## src/rtl/eco32_core_mpu_erx_pkg.sv

```systemverilog
// Shared definitions for the MPU extended-register-file (erx) write path.
// Holds the serial write-bus geometry, the idle bus word, the arbiter
// state encoding and the helper that packs one write into a 9-byte frame.
package eco32_core_mpu_erx_pkg;

  localparam int ERX_FRAME_BEATS = 9;
  localparam int ERX_BUS_W       = 9;
  localparam int ERX_TAG_BIT     = 8;
  localparam int ERX_ADDR_W      = 4;
  localparam int ERX_DATA_W      = 64;
  localparam int ERX_FRAME_W     = ERX_FRAME_BEATS * 8;

  localparam logic [ERX_BUS_W-1:0] ERX_IDLE_WORD = 9'h000;

  typedef enum logic {
    ST_IDLE,
    ST_SHIFT
  } erx_arb_state_e;

  // Frame layout, LSB byte goes out first:
  //   bytes 0..7 = data, byte 8 = {3'b000, tid, addr} (sent with the tag bit)
  function automatic logic [ERX_FRAME_W-1:0] erx_pack_frame(
    input logic                  tid,
    input logic [ERX_ADDR_W-1:0] addr,
    input logic [ERX_DATA_W-1:0] data
  );
    return {3'b000, tid, addr, data};
  endfunction

endpackage

```

## src/rtl/eco32_core_mpu_erx_wr_arb_if.sv

```systemverilog
// One erx write requester channel.
//   stb  : request, held together with the payload until ack
//   ack  : payload captured this cycle (combinational from the arbiter)
//   tid  : thread id
//   addr : erx register index
//   data : 64-bit write data
// master = requester side, slave = arbiter side.
interface eco32_core_mpu_erx_wr_arb_if;
  import eco32_core_mpu_erx_pkg::*;

  logic                  stb;
  logic                  ack;
  logic                  tid;
  logic [ERX_ADDR_W-1:0] addr;
  logic [ERX_DATA_W-1:0] data;

  modport master (output stb, output tid, output addr, output data, input ack);
  modport slave  (input stb, input tid, input addr, input data, output ack);

endinterface

```

## src/rtl/eco32_core_mpu_erx_ser.sv

```systemverilog
// Frame serialiser for the erx write bus.
// Ports:
//   clk, rst : clock, asynchronous active-high reset
//   load     : capture frame; beat 0 goes on wr_bus next cycle
//   adv      : a frame is in flight, step to the next beat
//   frame    : packed 72-bit frame (see erx_pack_frame)
//   wr_bus   : registered bus word, bit 8 = frame-end tag
//   last     : beat 8 (the tag beat) is on wr_bus this cycle
module eco32_core_mpu_erx_ser
  import eco32_core_mpu_erx_pkg::*;
#(
  parameter bit FORCE_RST = 1'b0
) (
  input  logic                   clk,
  input  logic                   rst,
  input  logic                   load,
  input  logic                   adv,
  input  logic [ERX_FRAME_W-1:0] frame,
  output logic [ERX_BUS_W-1:0]   wr_bus,
  output logic                   last
);

  logic [3:0]               cnt_q;
  // Beats not yet on the bus; byte 0 always holds the next one to send.
  logic [ERX_FRAME_W-9:0]   sr_q;
  logic [ERX_FRAME_W-9:0]   sr_d;

  assign last = (cnt_q == 4'd8);

  always_comb begin
    sr_d = sr_q;
    if (load) begin
      sr_d = frame[ERX_FRAME_W-1:8];
    end else if (adv) begin
      sr_d = {8'h00, sr_q[ERX_FRAME_W-9:8]};
    end
  end

  // A new load wins over finishing the previous frame, so frames abut.
  always_ff @(posedge clk or posedge rst) begin
    if (rst) begin
      cnt_q  <= 4'd0;
      wr_bus <= ERX_IDLE_WORD;
    end else if (load) begin
      cnt_q  <= 4'd0;
      wr_bus <= {1'b0, frame[7:0]};
    end else if (adv) begin
      if (last) begin
        cnt_q  <= 4'd0;
        wr_bus <= ERX_IDLE_WORD;
      end else begin
        cnt_q  <= cnt_q + 4'd1;
        wr_bus <= {(cnt_q == 4'd7), sr_q[7:0]};
      end
    end
  end

  if (FORCE_RST) begin : g_sr_rst
    always_ff @(posedge clk or posedge rst) begin
      if (rst) begin
        sr_q <= '0;
      end else begin
        sr_q <= sr_d;
      end
    end
  end else begin : g_sr
    always_ff @(posedge clk) begin
      sr_q <= sr_d;
    end
  end

endmodule

```

## src/rtl/eco32_core_mpu_erx_wr_arb.sv

```systemverilog
// Round-robin write arbiter for the erx 9-bit serial write bus.
// Two requesters (req0 = exception/trap unit, req1 = MSR write path) share
// the bus; one 64-bit write is captured per grant and sent as a 9-beat
// frame. A read-hazard compare flags {tid,addr} writes not yet visible at
// the erx read port.
// Ports:
//   clk, rst        : clock, asynchronous active-high reset
//   req0, req1      : requester channels (slave side)
//   wr_bus          : serial erx write bus, bit 8 = frame-end tag
//   busy            : a frame beat is on wr_bus
//   hz_tid, hz_addr : read-side register to check
//   hz_hit          : a write to {hz_tid,hz_addr} is still in flight
module eco32_core_mpu_erx_wr_arb
  import eco32_core_mpu_erx_pkg::*;
#(
  parameter bit FORCE_RST = 1'b0
) (
  input  logic                  clk,
  input  logic                  rst,
  eco32_core_mpu_erx_wr_arb_if.slave req0,
  eco32_core_mpu_erx_wr_arb_if.slave req1,
  output logic [ERX_BUS_W-1:0]  wr_bus,
  output logic                  busy,
  input  logic                  hz_tid,
  input  logic [ERX_ADDR_W-1:0] hz_addr,
  output logic                  hz_hit
);

  erx_arb_state_e          state_q;
  erx_arb_state_e          state_d;
  logic                    rr_q;      // 0: req0 wins a tie, 1: req1 wins
  logic                    ready;
  logic                    gnt0;
  logic                    gnt1;
  logic                    load;
  logic                    last;
  logic                    last_beat;

  logic                    cap_tid;
  logic [ERX_ADDR_W-1:0]   cap_addr;
  logic [ERX_DATA_W-1:0]   cap_data;
  logic [ERX_FRAME_W-1:0]  frame;

  // Entry A tracks the frame on the bus, entry B the erx write-tag stage.
  logic                    a_vld_q;
  logic                    a_tid_q;
  logic [ERX_ADDR_W-1:0]   a_addr_q;
  logic [1:0]              b_cnt_q;
  logic                    b_tid_q;
  logic [ERX_ADDR_W-1:0]   b_addr_q;

  always_comb begin
    state_d = state_q;
    ready   = 1'b0;
    gnt0    = 1'b0;
    gnt1    = 1'b0;
    // Capturing during the tag beat lets the next frame start without a gap.
    ready   = (state_q == ST_IDLE) || last_beat;
    if (ready) begin
      gnt0 = req0.stb && (!req1.stb || !rr_q);
      gnt1 = req1.stb && (!req0.stb ||  rr_q);
    end
    case (state_q)
      ST_IDLE:  if (gnt0 || gnt1) state_d = ST_SHIFT;
      ST_SHIFT: if (last_beat && !(gnt0 || gnt1)) state_d = ST_IDLE;
      default:  state_d = ST_IDLE;
    endcase
  end

  always_ff @(posedge clk or posedge rst) begin
    if (rst) begin
      state_q <= ST_IDLE;
      rr_q    <= 1'b0;
    end else begin
      state_q <= state_d;
      if (gnt0) begin
        rr_q <= 1'b1;
      end else if (gnt1) begin
        rr_q <= 1'b0;
      end
    end
  end

  assign req0.ack  = gnt0;
  assign req1.ack  = gnt1;
  assign load      = gnt0 || gnt1;
  assign busy      = (state_q == ST_SHIFT);
  assign last_beat = busy && last;

  assign cap_tid  = gnt1 ? req1.tid  : req0.tid;
  assign cap_addr = gnt1 ? req1.addr : req0.addr;
  assign cap_data = gnt1 ? req1.data : req0.data;
  assign frame    = erx_pack_frame(cap_tid, cap_addr, cap_data);

  eco32_core_mpu_erx_ser #(
    .FORCE_RST (FORCE_RST)
  ) u_ser (
    .clk    (clk),
    .rst    (rst),
    .load   (load),
    .adv    (busy),
    .frame  (frame),
    .wr_bus (wr_bus),
    .last   (last)
  );

  // B stays valid for the two cycles after the tag beat (tag register stage
  // plus the erx write edge); A hands over to B as its frame completes.
  always_ff @(posedge clk or posedge rst) begin
    if (rst) begin
      a_vld_q <= 1'b0;
      b_cnt_q <= 2'd0;
    end else begin
      if (load) begin
        a_vld_q <= 1'b1;
      end else if (last_beat) begin
        a_vld_q <= 1'b0;
      end
      if (last_beat) begin
        b_cnt_q <= 2'd2;
      end else if (b_cnt_q != 2'd0) begin
        b_cnt_q <= b_cnt_q - 2'd1;
      end
    end
  end

  always_ff @(posedge clk) begin
    if (load) begin
      a_tid_q  <= cap_tid;
      a_addr_q <= cap_addr;
    end
    if (last_beat) begin
      b_tid_q  <= a_tid_q;
      b_addr_q <= a_addr_q;
    end
  end

  assign hz_hit = (a_vld_q && ({a_tid_q, a_addr_q} == {hz_tid, hz_addr})) ||
                  ((b_cnt_q != 2'd0) && ({b_tid_q, b_addr_q} == {hz_tid, hz_addr}));

endmodule

```

## src/flat_wrapper.sv

```systemverilog
// flat-port wrapper written by rule: the top's interface ports become plain ports
module eco32_core_mpu_erx_wr_arb_flat import eco32_core_mpu_erx_pkg::*;
#(
  parameter bit FORCE_RST = 1'b0
)
  (clk, rst, wr_bus, busy, hz_tid, hz_addr, hz_hit, req0_stb, req0_tid, req0_addr, req0_data, req0_ack, req1_stb, req1_tid, req1_addr, req1_data, req1_ack);
  eco32_core_mpu_erx_wr_arb_if req0_i ();
  eco32_core_mpu_erx_wr_arb_if req1_i ();
  input  logic clk;
  input  logic rst;
  output logic [ERX_BUS_W-1:0] wr_bus;
  output logic busy;
  input  logic hz_tid;
  input  logic [ERX_ADDR_W-1:0] hz_addr;
  output logic hz_hit;
  input wire logic [$bits(req0_i.stb)-1:0] req0_stb;
  input wire logic [$bits(req0_i.tid)-1:0] req0_tid;
  input wire logic [$bits(req0_i.addr)-1:0] req0_addr;
  input wire logic [$bits(req0_i.data)-1:0] req0_data;
  output wire logic [$bits(req0_i.ack)-1:0] req0_ack;
  input wire logic [$bits(req1_i.stb)-1:0] req1_stb;
  input wire logic [$bits(req1_i.tid)-1:0] req1_tid;
  input wire logic [$bits(req1_i.addr)-1:0] req1_addr;
  input wire logic [$bits(req1_i.data)-1:0] req1_data;
  output wire logic [$bits(req1_i.ack)-1:0] req1_ack;
  assign req0_i.stb = req0_stb;
  assign req0_i.tid = req0_tid;
  assign req0_i.addr = req0_addr;
  assign req0_i.data = req0_data;
  assign req0_ack = req0_i.ack;
  assign req1_i.stb = req1_stb;
  assign req1_i.tid = req1_tid;
  assign req1_i.addr = req1_addr;
  assign req1_i.data = req1_data;
  assign req1_ack = req1_i.ack;
  eco32_core_mpu_erx_wr_arb #(.FORCE_RST(FORCE_RST)) u_core (.clk(clk), .rst(rst), .req0(req0_i), .req1(req1_i), .wr_bus(wr_bus), .busy(busy), .hz_tid(hz_tid), .hz_addr(hz_addr), .hz_hit(hz_hit));
endmodule
```

## config.mk

```make
export PLATFORM = ihp-sg13g2
export DESIGN_NAME = eco32_core_mpu_erx_wr_arb_flat
export DESIGN_NICKNAME = d
export VERILOG_FILES = /design/src/rtl/eco32_core_mpu_erx_pkg.sv /design/src/rtl/eco32_core_mpu_erx_wr_arb_if.sv /design/src/rtl/eco32_core_mpu_erx_ser.sv /design/src/rtl/eco32_core_mpu_erx_wr_arb.sv /design/src/flat_wrapper.sv
export SDC_FILE = /design/constraint.sdc
export NUM_CORES = 1
export LEC_CHECK = 0
export BUFFER_PORTS_ARGS = -buffer_cell sg13g2_buf_2
export CAP_MARGIN = 25
export CORE_ASPECT_RATIO = 0.75
export CORE_UTILIZATION = 49
export CTS_CLUSTER_DIAMETER = 150
export DETAILED_ROUTE_END_ITERATION = 10
export GPL_ROUTABILITY_DRIVEN = 0
export PLACE_DENSITY = 0.85
export SLEW_MARGIN = 20
export SYNTH_ARGS = -nofsm -noshare
export SYNTH_HDL_FRONTEND = slang
export SYNTH_SLANG_ARGS = --single-unit
```

## constraint.sdc

```tcl
create_clock -name clk -period 1.8 [get_ports clk]
set_input_delay 0.36 -clock clk [delete_from_list [all_inputs] [get_ports clk]]
set_output_delay 0.36 -clock clk [all_outputs]
set_load 0.01 [all_outputs]
```

### Word level (Yosys, flattened, before mapping)

Cells that the tools add are included.

| storage, ports and cells | value |
|---|---|
| register bits after elaboration | 89 |
| input port bits | 147 |
| output and inout bits | 13 |
| word-level logic and storage cells | 60 |

| cells by class | value |
|---|---|
| $add $sub $neg | 2 |
| eq/ne operators | 4 |
| muxes and demuxes | 22 |
| bitwise gates (word level) | 1 |
| reductions and logical operators | 20 |

Operators with widths:

| cell | count |
|---|---|
| $mux W61 | 2 |
| $mux W64 | 1 |
| $mux W9 | 3 |
| $mux W4 | 4 |
| $eq A5 B5 Y1 | 2 |
| $reduce_bool A2 Y1 | 5 |
| $mux W1 | 9 |
| $logic_and A1 B1 Y1 | 6 |
| $logic_or A1 B1 Y1 | 5 |
| $add A4 B1 Y4 const B | 1 |
| $eq A4 B3 Y1 const B | 1 |
| $eq A4 B4 Y1 const B | 1 |
| $logic_not A1 Y1 | 4 |
| $mux W2 | 2 |
| $pmux W1 S2 | 1 |
| $sub A2 B1 Y2 const B | 1 |
| $not A1 Y1 | 1 |

### Longest topological paths before layout

| depth | value |
|---|---|
| depth after elaboration | 9 |
| mapped depth | 8 |
| gate-level depth less buffers | 4 |

### Hierarchy

From an unflattened synthesis, not the netlist that was laid out.

| second synthesis, totals | value |
|---|---|
| cell total of the unflattened synthesis | 565 |
| area, all modules | 9,634.2 um2 |

By module, submodules not included:

| module | times used | cells an instance | area an instance (um2) | sequential area each (um2) |
|---|---|---|---|---|
| eco32_core_mpu_erx_ser | 1 | 427 | 6,928.9 | 3,772.1 |
| eco32_core_mpu_erx_wr_arb | 1 | 138 | 2,705.3 | 734.8 |

### Worst setup path before layout

No wires, ideal clock.

| timing path | value |
|---|---|
| kind | input port to output port |
| from | in req1_stb |
| to | out req0_ack |
| arrival time | 0.949 ns |
| data required time | 1.440 ns |
| slack | 0.491 ns |
| stages | 6 |
| buffers on the path | 3 |
| path through | buf_8 -> nand2_2 -> and2_1 -> buf_2 -> buf_2 -> nor2b_1 |

| on the way | value |
|---|---|
| cells in the longest elaborated chain, start to end | 4 |

RTL lines:

| element | RTL line | text |
|---|---|---|
| from (decl) | flat_wrapper.sv:21 | `input wire logic [$bits(req1_i.stb)-1:0] req1_stb;` |
| $logic_not A1 Y1 | eco32_core_mpu_erx_wr_arb.sv:60 | `gnt0 = req0.stb && (!req1.stb \|\| !rr_q);` |
| $logic_or A1 B1 Y1 | eco32_core_mpu_erx_wr_arb.sv:60 |  |
| $logic_and A1 B1 Y1 | eco32_core_mpu_erx_wr_arb.sv:60 |  |
| $mux W1 | eco32_core_mpu_erx_wr_arb.sv:59 | `if (ready) begin` |
| to (decl) | flat_wrapper.sv:20 | `output wire logic [$bits(req0_i.ack)-1:0] req0_ack;` |

No other way between the ends.

### Worst setup path after layout

| timing path | value |
|---|---|
| from | reg u_core.state_q (netlist: u_core.busy) |
| to | out req1_ack |

| on the way | value |
|---|---|
| cells in the longest elaborated chain, start to end | 3 |
| elaborated cells between the ends (all ways) | 4 |
| classes of those cells | 1 x mux; 1 x bitwise; 2 x reduce/logical |

RTL lines:

| element | RTL line | text |
|---|---|---|
| from (decl) | eco32_core_mpu_erx_wr_arb.sv:29 | `erx_arb_state_e state_q;` |
| from (signal assigned) | eco32_core_mpu_erx_wr_arb.sv:75 | `state_q <= state_d;` |
| $logic_and A1 B1 Y1 or $not A1 Y1 (tied branches) | eco32_core_mpu_erx_wr_arb.sv:88, eco32_core_mpu_erx_wr_arb.sv:58 |  |
| $logic_or A1 B1 Y1 (*) | eco32_core_mpu_erx_wr_arb.sv:58 | `ready = (state_q == ST_IDLE) \|\| last_beat;` |
| $mux W1 (*) | eco32_core_mpu_erx_wr_arb.sv:59 |  |
| to (decl) | flat_wrapper.sv:25 | `output wire logic [$bits(req1_i.ack)-1:0] req1_ack;` |

Every way passes the cells marked *; elsewhere a longest branch is shown, timed or not.

==> impl_metrics.yaml <==
power_and_ir_drop:
  powerDensity_nw_per_um2: 624.4
  p_leak_nw: 498.2
  seqPwrFrac: 0.526
  power_frac_clock: 0.260
  swShare: 0.2104
  switchingPower_mw: 1.566
  cell_internal_pwr_mw: 5.876
  totalPowerFinal_mw: 7.443
  p_comb_frac: 0.214
  peakVddDrop_v: 0.006515
sta:
  setup_tns_ps: 0
  drv_fanout: 1
  setup_viol: 0
  fmax_ghz: 0.6714
  slew_headroom: 0.8324
  hold_viol: 0
  finalCritPeriodShare: 0.8274
  grt_setup_unrepaired: "false"
  period_needed_ps: 1489
  slew_violations: 0
  skew_ps: 10.25
  worstMarginPinSlew_ps: 420.1
cells_and_area:
  multiInputGateArea_sq_um: 4367
  fin_nets: 868
  drive_gt1_frac: 0.2562
  antenna_cells: 0
  instances_no_fill: 726
  syn_to_final_growth_pct: 29.31
  utilization: 0.6442
  fill_cells: 903
  regArea_sq_um: 4360
cts:
  cts_tree: "built"
  insertion_delay_ps: 300
  htreeDepth: 4
  hold_buffers: 0
  clk_pin_slew_ps: 30
  cts_setup_buffers: 0
  root_buffer: "buf_8"
  clock_path_buffers: 2
  numClockSinks: 89
  ctsResizeCount: 0
  numCtsBuffers: 17
synthesis:
  yosysTopAreaCell: "dfrbpq_1"
  synthTopCellsByArea: "dfrbpq_1 47%, mux2_1 26%, a22oi_1 3.1%"
  synthCells: 462
  synth-warning-count: 1
  synth.top_cell.area_share: 0.4730
  synth_seq_area_share: 0.4730
  avgSynthCellArea_sq_um: 19.95
  synth_cell_types: 33
  synth-seq-cells: 89
  netlist_area_sq_um: 9219
floorplanning:
  start_util: 0.4982
  die_w_microns: 193.4
  dieArea_sq_um: 29740
  core-area_sq_um: 18510
  die_h_microns: 153.8
  taps: 0
  io_pins: 160
  num_rows: 31
global_route:
  grt_usage: 0.08667
  antenna_found_initial: 0
  first_global_vias: 4445
  grt_max_degree: 17
  grt_overflow: 0
  grt_first_pass_wirelength_microns: 29500
drt:
  avgViaCountPerCell: 5.707
  wirelength_metal2_microns: 10010
  wl_metal4_microns: 430
  routedWlPerCell_microns: 26.88
  drtIter0Drc: 228
  first_pass_iters: 4
  metal3WireLength_microns: 9065
  wl_microns: 19510
  drc: 0
  vias: 4143
  ant_nets: 0
place:
  portBuffers: 159
  place_inst: 702
  dp_hpwl_microns: 15940
critical_path:
  worstPathRequired_ps: 1440
  critPathMaxFanout: 7
  critPathSlowestCell: "dfrbpq_1"
  cp.arrival_ps: 1130
  crit_path_start_kind: "flip-flop"
  path_cells: "inv_1, a21oi_2, buf_1, nor2_1, buf_2"
  crit_type: "reg -> out"
  crit_path_max_incr_delay_ps: 240
  end_kind: "output pin"
hold_path:
  hold_path_class: "in -> reg"
status:
  status: "complete, but fails checks"
  violations: "max-fanout violations"
job:
  cap_violations: 0
[metrics by stage]
| step | instance area, sq um | hold WS, ps | setup slack [ps] |
|---|---|---|---|
| after detailed placement | 11130 | 288.1 | 302.3 |
| after floorplan | 9727 | 277.6 | 491.1 |
| after CTS | 11920 | 263.8 | 283.7 |
| after global placement | 11130 | 281.0 | 343.5 |
| after global routing | 11920 | 271.8 | 205.4 |
| final | 11920 | 285.7 | 310.6 |
[registers in the layout (all words and copies together), names as in the netlist, 2 cells and up]
register and count:
u_core.a_addr_q 4, u_core.b_cnt_q 2, u_core.b_addr_q 4, u_core.u_ser.sr_q 61, u_core.u_ser.cnt_q 4, u_core.u_ser.wr_bus 9
[logic make-up (layout without fill, tap and decap cells)]
group / count (synthesis) / after routing / synth area share
buffers and inverters: 51 / 245 / 0.05255
DFF: 89 / 89 / 0.4730
xor gates and xnor gates: 10 / 10 / 0.01575
muxes: 134 / 134 / 0.2638
AOI/OAI and AO/OA: 76 / 76 / 0.09103
and+or+nand+nor: 101 / 101 / 0.1031
other: 1 / 71 / 0.0007873
[final cells by class]
cell class / instances / area share
multi-input cells: 321 / 0.3664
flip-flops and latches: 89 / 0.3658
tie cells: 71 / 0.04323
repair buffers: 208 / 0.1527
inverters: 13 / 0.005936
clock inverters: 7 / 0.003196
clock buffers: 17 / 0.06286
[cells in the mapped netlist (all sizes together)]
master  count
or2         2
nor2       21
nand3b      8
nand2      11
buf        38
nor3       11
o21ai      28
nand2b      1
nand3       4
inv        13
and3        1
a21oi       3
nor2b      17
a22oi      26
xnor2       6
xor2        4
mux2      134
a21o        3
and2       14
a221oi     16
or3         8
tiehi       1
nand4       1
nor4        2
dfrbpq     89
[power by group through the flow]
| stage | combinational (mW) | clock, mW | sequential (mW) |
|---|---|---|---|
| floorplan | 1.24 | 0 | 3.83 |
| global placement | 1.51 | 0 | 3.92 |
| detailed placement | 1.57 | 0 | 3.95 |
| CTS | 1.59 | 1.97 | 3.93 |
| global route | 1.75 | 2.04 | 3.98 |
| finish | 1.59 | 1.94 | 3.91 |
[routing by layer]
| metal | up-vias | share of wire | track usage |
|---|---|---|---|
| Metal1 | 2206 | - | - |
| Metal2 | 1845 | 0.51 | 0.2054 |
| Metal3 | 90 | 0.46 | 0.1465 |
| Metal4 | 2 | 0.022 | 0 |
| Metal5 | - | 0.00026 | 0 |
[placed cells by master (no fill, tap or decap), drive strengths merged, types with 6 or more instances in the layout]
cell	n
tiehi	71
mux2	134
nor2	21
nand3b	8
a22oi	26
buf	225
dfrbpq	89
nor2b	17
and2	14
inv	20
or3	8
nand2	11
nor3	11
xnor2	6
o21ai	28
a221oi	16
[worst max-delay path: cells and delay by family, from the launching register on]
kind                   cells  cell delay (ps)
DFF                        1              240
AOI/OAI and AO/OA          1              130
and+or+nand+nor            1               70
buffers and inverters      3              400
[path summary, 6_finish.rpt]
check / from / to / slack, ps / cells past startpoint
min in group asynchronous: rst / u_core.b_cnt_q[0]$_DFFE_PP0P_ / 330 / 2
max in group asynchronous: rst / u_core.u_ser.wr_bus[5]$_DFFE_PP0P_ / 1160 / 3
worst min-delay path: req1_data[15] / u_core.u_ser.sr_q[7]$_DFFE_PP_ / 290 / 3
worst max-delay path: u_core.busy$_DFF_PP0_ / req1_ack / 310 / 5
worst min register to register: u_core.u_ser.wr_bus[8]$_DFFE_PP0P_ / u_core.u_ser.wr_bus[8]$_DFFE_PP0P_ / 290 / 2
worst max register to register: u_core.busy$_DFF_PP0_ / u_core.u_ser.wr_bus[0]$_DFFE_PP0P_ / 440 / 5
(Power assumes the default switching activity.)
